### src/rtl/costas_hop_sequencer_if.sv
`timescale 1ns/1ps
`default_nettype none
// ============================================================================
//  Module      : costas_hop_sequencer_if
//  Description : Control, table-load and DDS-side signal bundle for the
//                Costas hop sequencer.
//                master = controller / DDS side, slave = sequencer side.
//  Signals     : pps, costas_txrq, abort, repeat_en, base_ftw, step_ftw,
//                dwell_cycles, perm_we/addr/data   (master -> slave)
//                ftw, fq_ud, hop_idx, busy, done, cfg_err (slave -> master)
//  Revision    : 1.0  initial release
// ============================================================================
interface costas_hop_sequencer_if #(
    parameter int IDX_W   = 3,
    parameter int FTW_W   = 32,
    parameter int DWELL_W = 24
);
    logic               pps;
    logic               costas_txrq;
    logic               abort;
    logic               repeat_en;
    logic [FTW_W-1:0]   base_ftw;
    logic [FTW_W-1:0]   step_ftw;
    logic [DWELL_W-1:0] dwell_cycles;
    logic               perm_we;
    logic [IDX_W-1:0]   perm_addr;
    logic [IDX_W-1:0]   perm_data;

    logic [FTW_W-1:0]   ftw;
    logic               fq_ud;
    logic [IDX_W-1:0]   hop_idx;
    logic               busy;
    logic               done;
    logic               cfg_err;

    modport master (
        output pps, costas_txrq, abort, repeat_en, base_ftw, step_ftw,
               dwell_cycles, perm_we, perm_addr, perm_data,
        input  ftw, fq_ud, hop_idx, busy, done, cfg_err
    );

    modport slave (
        input  pps, costas_txrq, abort, repeat_en, base_ftw, step_ftw,
               dwell_cycles, perm_we, perm_addr, perm_data,
        output ftw, fq_ud, hop_idx, busy, done, cfg_err
    );
endinterface
`default_nettype wire

### src/rtl/costas_hop_sequencer.sv
`timescale 1ns/1ps
`default_nettype none
// ============================================================================
//  Module      : costas_hop_sequencer
//  Description : Costas-array frequency-hop sequencer for the DDS front end.
//                Walks an N_HOPS-entry run-time-loadable permutation table,
//                one hop per dwell period of D cycles, producing the DDS
//                tuning word ftw = base + perm[hop]*step and an fq_ud strobe
//                of UPD_W cycles that rises one cycle after ftw settles.
//                Start is immediate or PPS aligned; single-shot or repeat.
//  Ports       : sys_clk  - system clock
//                rst_n    - asynchronous active-low reset
//                hop_if   - slave side of costas_hop_sequencer_if
//                           (start/abort/repeat, tuning config, table write,
//                            ftw/fq_ud/hop_idx/busy/done/cfg_err outputs)
//  Revision    : 1.0  initial release
// ============================================================================
module costas_hop_sequencer #(
    parameter int N_HOPS    = 7,
    parameter int FTW_W     = 32,
    parameter int DWELL_W   = 24,
    parameter int UPD_W     = 4,
    parameter int PPS_ALIGN = 1
) (
    input  wire logic             sys_clk,
    input  wire logic             rst_n,
    costas_hop_sequencer_if.slave hop_if
);

    localparam int                 IDX_W         = (N_HOPS > 1) ? $clog2(N_HOPS) : 1;
    // Shortest legal hop: LOAD + UPD_W strobe cycles + at least one dwell cycle.
    localparam logic [DWELL_W-1:0] C_MIN_DWELL   = DWELL_W'(UPD_W + 2);
    localparam logic [DWELL_W-1:0] C_STROBE_LAST = DWELL_W'(UPD_W - 1);
    localparam logic [IDX_W-1:0]   C_LAST_HOP    = IDX_W'(N_HOPS - 1);

    typedef enum logic [2:0] {
        ST_IDLE   = 3'd0,
        ST_ARM    = 3'd1,
        ST_LOAD   = 3'd2,
        ST_STROBE = 3'd3,
        ST_DWELL  = 3'd4,
        ST_FINISH = 3'd5
    } state_t;

    state_t             state_q,     state_d;
    logic [DWELL_W-1:0] cnt_q,       cnt_d;
    logic [DWELL_W-1:0] dwell_q,     dwell_d;
    logic [FTW_W-1:0]   base_q,      base_d;
    logic [FTW_W-1:0]   step_q,      step_d;
    logic [FTW_W-1:0]   ftw_q,       ftw_d;
    logic               fq_ud_q,     fq_ud_d;
    logic [IDX_W-1:0]   hop_idx_q,   hop_idx_d;
    logic               busy_q,      busy_d;
    logic               done_q,      done_d;
    logic               cfg_err_q,   cfg_err_d;
    logic               pps_meta_q,  pps_meta_d;
    logic               pps_sync_q,  pps_sync_d;
    logic               pps_prev_q,  pps_prev_d;
    logic [IDX_W-1:0]   perm_q [N_HOPS];
    logic [IDX_W-1:0]   perm_d [N_HOPS];

    logic               w_pps_rise;
    logic               w_wr_ok;
    logic [FTW_W-1:0]   w_hop_ftw;

    assign w_pps_rise = pps_sync_q & ~pps_prev_q;

    // Range checks done in 32 bits so a power-of-two N_HOPS cannot wrap.
    assign w_wr_ok = (state_q == ST_IDLE)
                   && (32'(hop_if.perm_addr) < N_HOPS)
                   && (32'(hop_if.perm_data) < N_HOPS);

    // IDX_W x FTW_W product, low FTW_W bits kept; the sum wraps mod 2^FTW_W.
    assign w_hop_ftw = base_q + FTW_W'(perm_q[hop_idx_q]) * step_q;

    always_comb begin
        state_d    = state_q;
        cnt_d      = cnt_q;
        dwell_d    = dwell_q;
        base_d     = base_q;
        step_d     = step_q;
        ftw_d      = ftw_q;
        hop_idx_d  = hop_idx_q;
        done_d     = 1'b0;
        cfg_err_d  = cfg_err_q;
        perm_d     = perm_q;
        pps_meta_d = hop_if.pps;
        pps_sync_d = pps_meta_q;
        pps_prev_d = pps_sync_q;
        // Strobe is the STROBE state delayed by one cycle, so fq_ud rises
        // one cycle after the ftw update at the LOAD exit edge.
        fq_ud_d    = (state_q == ST_STROBE);

        if (hop_if.perm_we) begin
            if (w_wr_ok) begin
                perm_d[hop_if.perm_addr] = hop_if.perm_data;
            end else begin
                cfg_err_d = 1'b1;
            end
        end

        case (state_q)
            ST_IDLE: begin
                if (hop_if.costas_txrq) begin
                    dwell_d = hop_if.dwell_cycles;
                    base_d  = hop_if.base_ftw;
                    step_d  = hop_if.step_ftw;
                    if (hop_if.dwell_cycles < C_MIN_DWELL) begin
                        cfg_err_d = 1'b1;
                    end else begin
                        state_d = (PPS_ALIGN != 0) ? ST_ARM : ST_LOAD;
                    end
                end
            end
            ST_ARM: begin
                if (w_pps_rise) begin
                    state_d = ST_LOAD;
                end
            end
            ST_LOAD: begin
                ftw_d   = w_hop_ftw;
                cnt_d   = C_STROBE_LAST;
                state_d = ST_STROBE;
            end
            ST_STROBE: begin
                if (cnt_q == '0) begin
                    // Remaining dwell = D - 1 (LOAD) - UPD_W cycles.
                    cnt_d   = dwell_q - C_MIN_DWELL;
                    state_d = ST_DWELL;
                end else begin
                    cnt_d = cnt_q - DWELL_W'(1);
                end
            end
            ST_DWELL: begin
                if (cnt_q != '0) begin
                    cnt_d = cnt_q - DWELL_W'(1);
                end else if (hop_idx_q != C_LAST_HOP) begin
                    hop_idx_d = hop_idx_q + IDX_W'(1);
                    state_d   = ST_LOAD;
                end else if (hop_if.repeat_en) begin
                    hop_idx_d = '0;
                    state_d   = ST_LOAD;
                end else begin
                    state_d = ST_FINISH;
                end
            end
            ST_FINISH: begin
                // Occupies the slot where the next LOAD would be, so done
                // lands exactly one dwell period after the last ftw update.
                done_d    = 1'b1;
                hop_idx_d = '0;
                state_d   = ST_IDLE;
            end
            default: begin
                state_d = ST_IDLE;
            end
        endcase

        if (hop_if.abort && (state_q != ST_IDLE)) begin
            state_d   = ST_IDLE;
            fq_ud_d   = 1'b0;
            hop_idx_d = '0;
            done_d    = 1'b0;
        end

        busy_d = (state_d != ST_IDLE);
    end

    always_ff @(posedge sys_clk or negedge rst_n) begin
        if (!rst_n) begin
            state_q    <= ST_IDLE;
            cnt_q      <= '0;
            dwell_q    <= '0;
            base_q     <= '0;
            step_q     <= '0;
            ftw_q      <= '0;
            fq_ud_q    <= 1'b0;
            hop_idx_q  <= '0;
            busy_q     <= 1'b0;
            done_q     <= 1'b0;
            cfg_err_q  <= 1'b0;
            pps_meta_q <= 1'b0;
            pps_sync_q <= 1'b0;
            pps_prev_q <= 1'b0;
            for (int i = 0; i < N_HOPS; i++) begin
                perm_q[i] <= IDX_W'(i);
            end
        end else begin
            state_q    <= state_d;
            cnt_q      <= cnt_d;
            dwell_q    <= dwell_d;
            base_q     <= base_d;
            step_q     <= step_d;
            ftw_q      <= ftw_d;
            fq_ud_q    <= fq_ud_d;
            hop_idx_q  <= hop_idx_d;
            busy_q     <= busy_d;
            done_q     <= done_d;
            cfg_err_q  <= cfg_err_d;
            pps_meta_q <= pps_meta_d;
            pps_sync_q <= pps_sync_d;
            pps_prev_q <= pps_prev_d;
            perm_q     <= perm_d;
        end
    end

    assign hop_if.ftw     = ftw_q;
    assign hop_if.fq_ud   = fq_ud_q;
    assign hop_if.hop_idx = hop_idx_q;
    assign hop_if.busy    = busy_q;
    assign hop_if.done    = done_q;
    assign hop_if.cfg_err = cfg_err_q;

endmodule
`default_nettype wire

### src/flat_wrapper.sv
// flat-port wrapper written by rule: the top's interface ports become plain ports
module costas_hop_sequencer_flat 
#(
    parameter int N_HOPS    = 7,
    parameter int FTW_W     = 32,
    parameter int DWELL_W   = 24,
    parameter int UPD_W     = 4,
    parameter int PPS_ALIGN = 1
)
  (sys_clk, rst_n, hop_if_pps, hop_if_costas_txrq, hop_if_abort, hop_if_repeat_en, hop_if_base_ftw, hop_if_step_ftw, hop_if_dwell_cycles, hop_if_perm_we, hop_if_perm_addr, hop_if_perm_data, hop_if_ftw, hop_if_fq_ud, hop_if_hop_idx, hop_if_busy, hop_if_done, hop_if_cfg_err);
  costas_hop_sequencer_if #(.IDX_W(3), .FTW_W(FTW_W), .DWELL_W(DWELL_W)) hop_if_i ();
  input  wire logic sys_clk;
  input  wire logic rst_n;
  input wire logic [$bits(hop_if_i.pps)-1:0] hop_if_pps;
  input wire logic [$bits(hop_if_i.costas_txrq)-1:0] hop_if_costas_txrq;
  input wire logic [$bits(hop_if_i.abort)-1:0] hop_if_abort;
  input wire logic [$bits(hop_if_i.repeat_en)-1:0] hop_if_repeat_en;
  input wire logic [$bits(hop_if_i.base_ftw)-1:0] hop_if_base_ftw;
  input wire logic [$bits(hop_if_i.step_ftw)-1:0] hop_if_step_ftw;
  input wire logic [$bits(hop_if_i.dwell_cycles)-1:0] hop_if_dwell_cycles;
  input wire logic [$bits(hop_if_i.perm_we)-1:0] hop_if_perm_we;
  input wire logic [$bits(hop_if_i.perm_addr)-1:0] hop_if_perm_addr;
  input wire logic [$bits(hop_if_i.perm_data)-1:0] hop_if_perm_data;
  output wire logic [$bits(hop_if_i.ftw)-1:0] hop_if_ftw;
  output wire logic [$bits(hop_if_i.fq_ud)-1:0] hop_if_fq_ud;
  output wire logic [$bits(hop_if_i.hop_idx)-1:0] hop_if_hop_idx;
  output wire logic [$bits(hop_if_i.busy)-1:0] hop_if_busy;
  output wire logic [$bits(hop_if_i.done)-1:0] hop_if_done;
  output wire logic [$bits(hop_if_i.cfg_err)-1:0] hop_if_cfg_err;
  assign hop_if_i.pps = hop_if_pps;
  assign hop_if_i.costas_txrq = hop_if_costas_txrq;
  assign hop_if_i.abort = hop_if_abort;
  assign hop_if_i.repeat_en = hop_if_repeat_en;
  assign hop_if_i.base_ftw = hop_if_base_ftw;
  assign hop_if_i.step_ftw = hop_if_step_ftw;
  assign hop_if_i.dwell_cycles = hop_if_dwell_cycles;
  assign hop_if_i.perm_we = hop_if_perm_we;
  assign hop_if_i.perm_addr = hop_if_perm_addr;
  assign hop_if_i.perm_data = hop_if_perm_data;
  assign hop_if_ftw = hop_if_i.ftw;
  assign hop_if_fq_ud = hop_if_i.fq_ud;
  assign hop_if_hop_idx = hop_if_i.hop_idx;
  assign hop_if_busy = hop_if_i.busy;
  assign hop_if_done = hop_if_i.done;
  assign hop_if_cfg_err = hop_if_i.cfg_err;
  costas_hop_sequencer #(.N_HOPS(N_HOPS), .FTW_W(FTW_W), .DWELL_W(DWELL_W), .UPD_W(UPD_W), .PPS_ALIGN(PPS_ALIGN)) u_core (.sys_clk(sys_clk), .rst_n(rst_n), .hop_if(hop_if_i));
endmodule
### config.mk
export PLATFORM = ihp-sg13g2
export DESIGN_NAME = costas_hop_sequencer_flat
export DESIGN_NICKNAME = d
export VERILOG_FILES = /design/src/rtl/costas_hop_sequencer_if.sv /design/src/rtl/costas_hop_sequencer.sv /design/src/flat_wrapper.sv
export SDC_FILE = /design/constraint.sdc
export NUM_CORES = 1
export LEC_CHECK = 0
export BUFFER_PORTS_ARGS = -buffer_cell sg13g2_buf_2
export CORE_MARGIN = 20
export CORE_UTILIZATION = 43
export DETAILED_ROUTE_END_ITERATION = 10
export PLACE_DENSITY = 0.67
export REMOVE_ABC_BUFFERS = 1
export SKIP_CTS_REPAIR_TIMING = 1
export SYNTH_ARGS = -nofsm -noshare
export SYNTH_HDL_FRONTEND = slang
export SYNTH_SLANG_ARGS = --single-unit
### constraint.sdc
create_clock -name sys_clk -period 3.49 [get_ports sys_clk]
set_input_delay 0.698 -clock sys_clk [delete_from_list [all_inputs] [get_ports sys_clk]]
set_output_delay 0.698 -clock sys_clk [all_outputs]
set_load 0.02 [all_outputs]
==> flow_summary.yaml, run 1 <==
timing:
  finalHoldViolCount: 0
  relSlewSlack_pct: 87.3
  slew_viol_final: 0
  rsz0062_at_grt: "yes"
  period_needed_ns: 4.00
  setup_ws_ns: -0.511
  tightest_slew_ns: 0.319
  fin_crit_sh_pct: 115
  skew_ns: 0.0142
  max_freq_mhz: 250
  setup_violations: 5
  fanout_violations: 1
clock_network:
  cts_max_level: 5
  clock_latency_ns: 0.39
  clockBufferDepth: 3
  path_clk_slew_ns: 0.03
  cts_root_buffer: "buf_8"
  clkSinkCount: 178
  cts_tree: "built"
  numCtsBuffers: 49
outcome:
  status: "finished with violations"
  violations: "fanout limit, setup timing"
global_routing:
  grt_pass1_wl_um: 76700
  antenna_found_initial: 0
  grt_usage_pct: 8.37
  grt_max_degree: 17
  gr-total-overflow: 0
  grt_pass1_vias: 12079
run:
  maxCapViolations: 0
critical_path:
  cp-end-kind: "register"
  required_ns: 3.74
  start_kind: "register"
  crit_path_max_fanout: 6
  arrival_ns: 4.25
  slowest_delay_ns: 0.20
  slowest_stage: "dfrbpq_2"
  path_common_cell: "buf_2"
  crit_type: "register to register"
finish:
  final_cell_mix: "345 x buf_1, 177 x buf_2, 175 x dfrbpq_1"
  final_common_cell: "buf_1"
  area_growth_pct: 20.4
  n_antenna_cell: 0
  nets: 2129
  drive_above_1_share_pct: 13.7
  instances_no_fill: 2040
place:
  routabilityCongestion: 0.529
  dp_slack_ns: -0.526
  dpl.hpwl_um: 39300
  numPortBuffers: 139
  dp_cells: 1955
logic_synthesis:
  ys_seq_area_share_pct: 36.9
  synth_area_mm2: 0.0236
  ys_warn_count: 1
  ys_seq_elements: 178
  syn_inst: 1601
  yosysUniqueCellTypes: 35
  avgSynthCellArea_um2: 14.8
drt:
  vias: 12227
  drtPass1Iterations: 5
  drc: 0
  drtIter0Drc: 599
  wl_per_cell_um: 24.1
  wl_um: 49200
  wl_metal4_um: 1290
  via_per_inst: 5.99
  drtAntennaViolNets: 0
  metal3_length_um: 20900
  metal2_length_um: 27000
die:
  start_util_pct: 43.8
  die_x_um: 274
  rows: 61
  core_mm2: 0.0540
  die_area_mm2: 0.0753
  taps: 0
  pin_count: 140
  die_h_um: 274
hold_path:
  hold_class: "register to register"
==> metrics by stage <==
stage / hold WS (ns) / cell area (µm²) / util [%] / setup TNS (ns)
final: 0.188 / 28500 / 52.7 / -1.57
after global routing: 0.192 / 28500 / 52.7 / -3.93
after floorplan: 0.184 / 22200 / - / -44.14
after detailed placement: 0.184 / 26500 / 49.0 / -1.66
after global placement: 0.185 / 26500 / 49.0 / -1.15
after CTS: 0.189 / 28100 / 51.9 / -1.84
==> Yosys cell counts (all sizes together) <==
| cell | n | area share, % |
|---|---|---|
| dfrbpq | 178 | 37 |
| o21ai | 172 | 6.6 |
| nand2 | 168 | 5.2 |
| buf | 165 | 6.2 |
| xnor2 | 128 | 7.9 |
| mux2 | 116 | 8.9 |
| nor2 | 113 | 3.5 |
| a21oi | 69 | 2.7 |
| xor2 | 54 | 3.3 |
| a22oi | 51 | 2.3 |
| nand2b | 51 | 2.0 |
| inv | 43 | 1.0 |
| nor3 | 42 | 1.7 |
| and2 | 34 | 1.3 |
| a21o | 33 | 1.8 |
| nand4 | 29 | 1.3 |
| nand3 | 26 | 1.0 |
| nor2b | 24 | 0.94 |
| nor4 | 21 | 1.1 |
| or2 | 19 | 0.73 |
| a221oi | 18 | 1.1 |
| and3 | 13 | 0.70 |
| or3 | 10 | 0.54 |
| or4 | 10 | 0.61 |
| nand3b | 8 | 0.43 |
| and4 | 6 | 0.37 |
==> flip-flops by register name, indices dropped and copies added, names as in the netlist, 3 cells and up <==
name / cells
u_core.cnt_q: 24
u_core.hop_if.ftw: 32
u_core.state_q: 3
u_core.dwell_q: 24
u_core.hop_if.hop_idx: 3
u_core.base_q: 32
u_core.step_q: 32
u_core.perm_q: 21
==> cells by family (layout without fill, tap and decap cells) <==
kind of cell    count (synthesis)  in the layout  synth area share (%)
simple gates                  574            574                  21.3
compound gates                343            343                  14.5
buf+inv                       208            647                  7.18
xor+xnor                      182            182                  11.2
flops                         178            178                  36.9
mux                           116            116                  8.90
==> layout make-up <==
| class | count | area (µm²) |
|---|---|---|
| fillers | 3061 | 25500 |
| multi-input cells | 1215 | 13400 |
| flip-flops and latches | 178 | 8730 |
| repair buffers | 541 | 4570 |
| clock buffers | 49 | 1500 |
| inverters | 43 | 238 |
| clock inverters | 14 | 76.2 |
==> metal layers <==
| metal | track usage, % | part of all wire (%) |
|---|---|---|
| Metal3 | 13.0 | 43 |
| Metal4 | 0.0738 | 2.6 |
| Metal5 | 0 | 0.012 |
| Metal2 | 21.3 | 55 |
==> worst paths after layout <==
| path | from | slack [ns] | depth (start not counted) | to |
|---|---|---|---|---|
| setup / recovery | u_core.hop_if.hop_idx[1]$_DFFE_PN0P_ | -0.51 | 28 | u_core.hop_if.ftw[30]$_DFFE_PN0P_ |
| hold / removal | u_core.pps_meta_q$_DFF_PN0_ | 0.19 | 0 | u_core.pps_prev_d$_DFF_PN0_ |
| setup reg to reg | u_core.hop_if.hop_idx[1]$_DFFE_PN0P_ | -0.51 | 28 | u_core.hop_if.ftw[30]$_DFFE_PN0P_ |
| hold reg to reg | u_core.pps_meta_q$_DFF_PN0_ | 0.19 | 0 | u_core.pps_prev_d$_DFF_PN0_ |
| max in group asynchronous | rst_n | 2.02 | 5 | u_core.step_q[22]$_DFFE_PN0P_ |
| min in group asynchronous | rst_n | 0.58 | 1 | u_core.pps_prev_d$_DFF_PN0_ |
==> worst max-delay path: cells and delay by family (launching register included) <==
kind | cells | cell delay, ns
buffers and inverters | 7 | 0.84
DFF | 1 | 0.20
AOI/OAI and AO/OA | 8 | 0.83
and+or+nand+nor | 9 | 1.40
xor gates and xnor gates | 3 | 0.45
muxes | 1 | 0.14
Power of run 1 is left out: the tool's default activity adds up to more than one toggle a clock period on the data nets, which glitch-free logic cannot reach.
==> inputs of run 2 (changes only) <==
--- a/config.mk
+++ b/config.mk
@@ -5,11 +5,11 @@
 export SDC_FILE = /design/constraint.sdc
 export NUM_CORES = 1
 export LEC_CHECK = 0
-export BUFFER_PORTS_ARGS = -buffer_cell sg13g2_buf_2
 export CORE_MARGIN = 20
 export CORE_UTILIZATION = 43
 export DETAILED_ROUTE_END_ITERATION = 10
-export PLACE_DENSITY = 0.67
+export DONT_BUFFER_PORTS = 1
+export PLACE_DENSITY = 0.64
 export REMOVE_ABC_BUFFERS = 1
 export SKIP_CTS_REPAIR_TIMING = 1
 export SYNTH_ARGS = -nofsm -noshare
==> run 2 against run 1 <==
The flow still finishes with violations (fanout limit, setup timing). Wire length decreased by 1.9%. Core utilization decreased by 2.0 points. Sequential share of layout area increased by 1.2 points. Register-to-register slack got worse by 0.07 ns. Flip-flop and latch count unchanged. Critical path depth increased by 1. Maximum frequency decreased by 1.7%. Die area unchanged. Via count decreased by 2.5%. Final cell count decreased by 5.7%. Highest routed layer is now Metal4.
==> flow_summary.yaml, run 2 (synthesis results as in run 1) <==
outcome:
  status: "finished with violations"
  violations: "fanout limit, setup timing"
critical_path:
  arrival_ns: 4.32
  slowest_delay_ns: 0.23
  cp-end-kind: "register"
  crit_path_max_fanout: 7
  path_common_cell: "a221oi_1"
  start_kind: "register"
  required_ns: 3.74
  slowest_stage: "or4_1"
  crit_type: "register to register"
finish:
  drive_above_1_share_pct: 7.12
  final_cell_mix: "376 x buf_1, 175 x dfrbpq_1, 172 x o21ai_1"
  nFillCells: 3126
  n_antenna_cell: 0
  instances_no_fill: 1924
  area_growth_pct: 15.8
  nets: 2013
  final_common_cell: "buf_1"
die:
  die_area_mm2: 0.0753
  rows: 61
  die_x_um: 274
  core_mm2: 0.0540
  pin_count: 140
  start_util_pct: 43.8
  die_h_um: 274
  taps: 0
timing:
  skew_ns: 0.00738
  slew_viol_final: 0
  period_needed_ns: 4.07
  rsz0062_at_grt: "yes"
  fanout_violations: 1
  relSlewSlack_pct: 87.3
  setup_violations: 6
  finalHoldViolCount: 0
  whs_ns: 0.193
  tightest_slew_ns: 0.319
  setup_ws_ns: -0.579
  max_freq_mhz: 246
  fin_crit_sh_pct: 117
clock_network:
  clockBufferDepth: 3
  clock_latency_ns: 0.38
  clkSinkCount: 178
  numCtsBuffers: 49
  cts_max_level: 5
  path_clk_slew_ns: 0.03
  cts_tree: "built"
  cts_root_buffer: "buf_8"
place:
  numPortBuffers: 0
  routabilityCongestion: 0.532
  dp_cells: 1808
  dpl.hpwl_um: 37000
drt:
  drtPass1Iterations: 5
  wl_um: 48300
  drtIter0Drc: 599
  via_per_inst: 6.19
  drtAntennaViolNets: 0
  vias: 11916
  drc: 0
  wl_per_cell_um: 25.1
global_routing:
  grt_usage_pct: 8.13
  antenna_found_initial: 0
  gr-total-overflow: 0
  grt_pass1_vias: 11718
  grt_pass1_wl_um: 74500
  grt_max_degree: 179
hold_path:
  hold_class: "register to register"
run:
  maxCapViolations: 0
==> run 2: cell count changes in the layout (fill, tap and decap cells not counted), sizes merged <==
cell  delta
buf    -116
==> run 2: path summary, 6_finish.rpt <==
check | from | slack, ns | endpoint | cells past startpoint
setup / recovery | u_core.hop_if.hop_idx[0]$_DFFE_PN0P_ | -0.58 | u_core.hop_if.ftw[31]$_DFFE_PN0P_ | 29
hold / removal | u_core.pps_meta_q$_DFF_PN0_ | 0.19 | u_core.pps_prev_d$_DFF_PN0_ | 0
setup reg to reg | u_core.hop_if.hop_idx[0]$_DFFE_PN0P_ | -0.58 | u_core.hop_if.ftw[31]$_DFFE_PN0P_ | 29
hold reg to reg | u_core.pps_meta_q$_DFF_PN0_ | 0.19 | u_core.pps_prev_d$_DFF_PN0_ | 0
max in group asynchronous | rst_n | 2.91 | u_core.step_q[13]$_DFFE_PN0P_ | 0
min in group asynchronous | rst_n | 0.46 | u_core.perm_q[15]$_DFFE_PN1P_ | 0
==> run 2: area by class of cell <==
cell class | instances | area, µm² | area share, %
timing repair buffer | 425 | 3470 | 12.7
multi-input combinational | 1215 | 13400 | 48.8
clock buffer | 49 | 1500 | 5.49
clock inverter | 14 | 76.2 | 0.278
sequential | 178 | 8730 | 31.9
inverter | 43 | 236 | 0.862
==> run 2: stage by stage <==
| stage | utilization [%] | instance area [µm²] | setup TNS [ns] | setup WS, ns |
|---|---|---|---|---|
| 2_1_floorplan | - | 22200 | -44.14 | -2.66 |
| 3_3_place_gp | 46.6 | 25200 | -1.21 | -0.379 |
| 3_5_place_dp | 46.6 | 25200 | -1.89 | -0.526 |
| 4_1_cts | 49.5 | 26800 | -2.10 | -0.553 |
| 5_1_grt | 50.7 | 27400 | -5.31 | -0.872 |
| 6_report | 50.7 | 27400 | -2.07 | -0.579 |
==> run 2: worst max-delay path: cells and delay by family, from the launching register on <==
kind	cells	cell delay, ns
AO/OA/AOI/OAI	9	1.25
buffers and inverters	10	1.18
AND/OR/NAND/NOR	8	0.95
XOR/XNOR	2	0.36
flip-flops	1	0.21
==> run 2: per-layer routing <==
metal | share of wire (%) | track usage, % | wire, µm
Metal3 | 43 | 12.9 | 20800
Metal4 | 3.6 | 0.295 | 1760
Metal2 | 53 | 20.1 | 25700
Metal5 | 0 | 0 | 0
Power of run 2 is left out for the same reason.
==> inputs of run 3 (changes only) <==
--- a/config.mk
+++ b/config.mk
@@ -5,6 +5,7 @@
 export SDC_FILE = /design/constraint.sdc
 export NUM_CORES = 1
 export LEC_CHECK = 0
+export CORE_ASPECT_RATIO = 1.4
 export CORE_MARGIN = 20
 export CORE_UTILIZATION = 43
 export DETAILED_ROUTE_END_ITERATION = 10
==> run 3 against run 2 <==
The run still ends with fanout limit, setup timing unresolved. Sequential share of layout area up 0.25 points. Critical endpoint unchanged. Core utilization is 0.23 points lower. Final cell count decreased by 1.9%. Clock skew up 0.019 ns. Register-to-register slack improved by 0.05 ns. Global-route usage increased by 0.10 points. Worst setup slack better by 0.053 ns. Final area down 0.80%. Maximum frequency is 1.3% higher.
==> flow_summary.yaml, run 3 (synthesis results as in run 1) <==
hold_path:
  hold_class: "register to register"
critical_path:
  slowest_stage: "dfrbpq_2"
  startpoint: "u_core.hop_if.hop_idx[1]$_DFFE_PN0P_"
  rrSetupSlack_ns: -0.53
  reg2reg_depth: 30
  arrival_ns: 4.27
  crit_path_max_fanout: 6
  slowest_delay_ns: 0.22
  start_kind: "register"
  cp-end-kind: "register"
  rr_endpoint: "u_core.hop_if.ftw[31]$_DFFE_PN0P_"
  reg2reg_from: "u_core.hop_if.hop_idx[1]$_DFFE_PN0P_"
  required_ns: 3.74
  crit_end: "u_core.hop_if.ftw[31]$_DFFE_PN0P_"
  crit_type: "register to register"
drt:
  wl_um: 48300
  metal3_length_um: 18800
  drc: 0
  drtPass1Iterations: 4
  via_per_inst: 6.16
  metal2_length_um: 27800
  wl_per_cell_um: 25.6
  drtIter0Drc: 635
  vias: 11626
  drtAntennaViolNets: 0
  wl_metal4_um: 1660
global_routing:
  grt_pass1_wl_um: 73800
  gr-total-overflow: 0
  grt_usage_pct: 8.24
  grt_max_degree: 179
  antenna_found_initial: 0
  grt_pass1_vias: 11206
die:
  die_x_um: 238
  die_area_mm2: 0.0756
  core_mm2: 0.0538
  pin_count: 140
  die_h_um: 317
  taps: 0
  rows: 72
  start_util_pct: 43.9
timing:
  tightest_slew_ns: 0.354
  period_needed_ns: 4.02
  fin_crit_sh_pct: 115
  setup_violations: 8
  relSlewSlack_pct: 85.9
  finalHoldViolCount: 0
  setup_ws_ns: -0.526
  tns_ns: -2.10
  slew_viol_final: 0
  max_freq_mhz: 249
  rsz0062_at_grt: "yes"
  skew_ns: 0.0262
  fanout_violations: 1
finish:
  n_antenna_cell: 0
  final_cell_mix: "318 x buf_1, 176 x dfrbpq_1, 172 x o21ai_1"
  area_growth_pct: 14.9
  drive_above_1_share_pct: 8.06
  final_common_cell: "buf_1"
  nets: 1976
clock_network:
  cts_max_level: 5
  clock_latency_ns: 0.40
  cts_root_buffer: "buf_8"
  clockBufferDepth: 3
  path_clk_slew_ns: 0.03
  clkSinkCount: 178
  cts_tree: "built"
  numCtsBuffers: 49
run:
  maxCapViolations: 0
outcome:
  status: "finished with violations"
  violations: "fanout limit, setup timing"
place:
  numPortBuffers: 0
  routabilityCongestion: 0.541
  dpl.hpwl_um: 37300
[run 3: layout make-up]
type	instances	area, µm²
Clock buffer	49	1500
Clock inverter	14	76.2
Inverter	43	238
Timing Repair Buffer	388	3260
Fill cell	3150	26700
Sequential cell	178	8720
Multi-Input combinational cell	1215	13400
[run 3: per-stage QoR]
step	hold slack [ns]	setup slack [ns]	utilization [%]	instance area [µm²]	std cells
floorplan	0.184	-2.66	-	22200	1436
global placement	0.186	-0.409	46.7	25100	1791
detailed placement	0.184	-0.560	46.7	25100	1792
CTS	0.193	-0.622	49.6	26700	1855
global route	0.193	-0.850	50.5	27200	1887
finish	0.192	-0.526	50.5	27200	1887
[run 3: critical path: cells and delay by family (launching register included)]
kind | cells | cell delay (ns)
mux | 2 | 0.29
buf+inv | 9 | 1.06
compound gates | 9 | 1.14
flops | 1 | 0.22
simple gates | 10 | 1.16
[run 3: metal layers]
layer / share of wire (%) / global-route usage (%) / vias up
Metal4: 3.4 / 0.143 / 2
Metal3: 39 / 11.7 / 269
Metal5: 0.015 / 0 / -
Metal1: - / - / 6161
Metal2: 58 / 22.3 / 5194
[run 3: worst min path at each step]
stage / from / end / slack (ns) / cells past startpoint
3_3_place_gp: u_core.pps_meta_q$_DFF_PN0_ / u_core.pps_prev_d$_DFF_PN0_ / 0.19 / 0
4_1_cts: u_core.pps_meta_q$_DFF_PN0_ / u_core.pps_prev_d$_DFF_PN0_ / 0.19 / 0
6_report: u_core.pps_meta_q$_DFF_PN0_ / u_core.pps_prev_d$_DFF_PN0_ / 0.19 / 0
3_5_place_dp: u_core.pps_meta_q$_DFF_PN0_ / u_core.pps_prev_d$_DFF_PN0_ / 0.18 / 0
2_1_floorplan: u_core.pps_meta_q$_DFF_PN0_ / u_core.pps_prev_d$_DFF_PN0_ / 0.18 / 0
5_1_grt: u_core.pps_meta_q$_DFF_PN0_ / u_core.pps_prev_d$_DFF_PN0_ / 0.19 / 0
Power of run 3 is left out for the same reason.
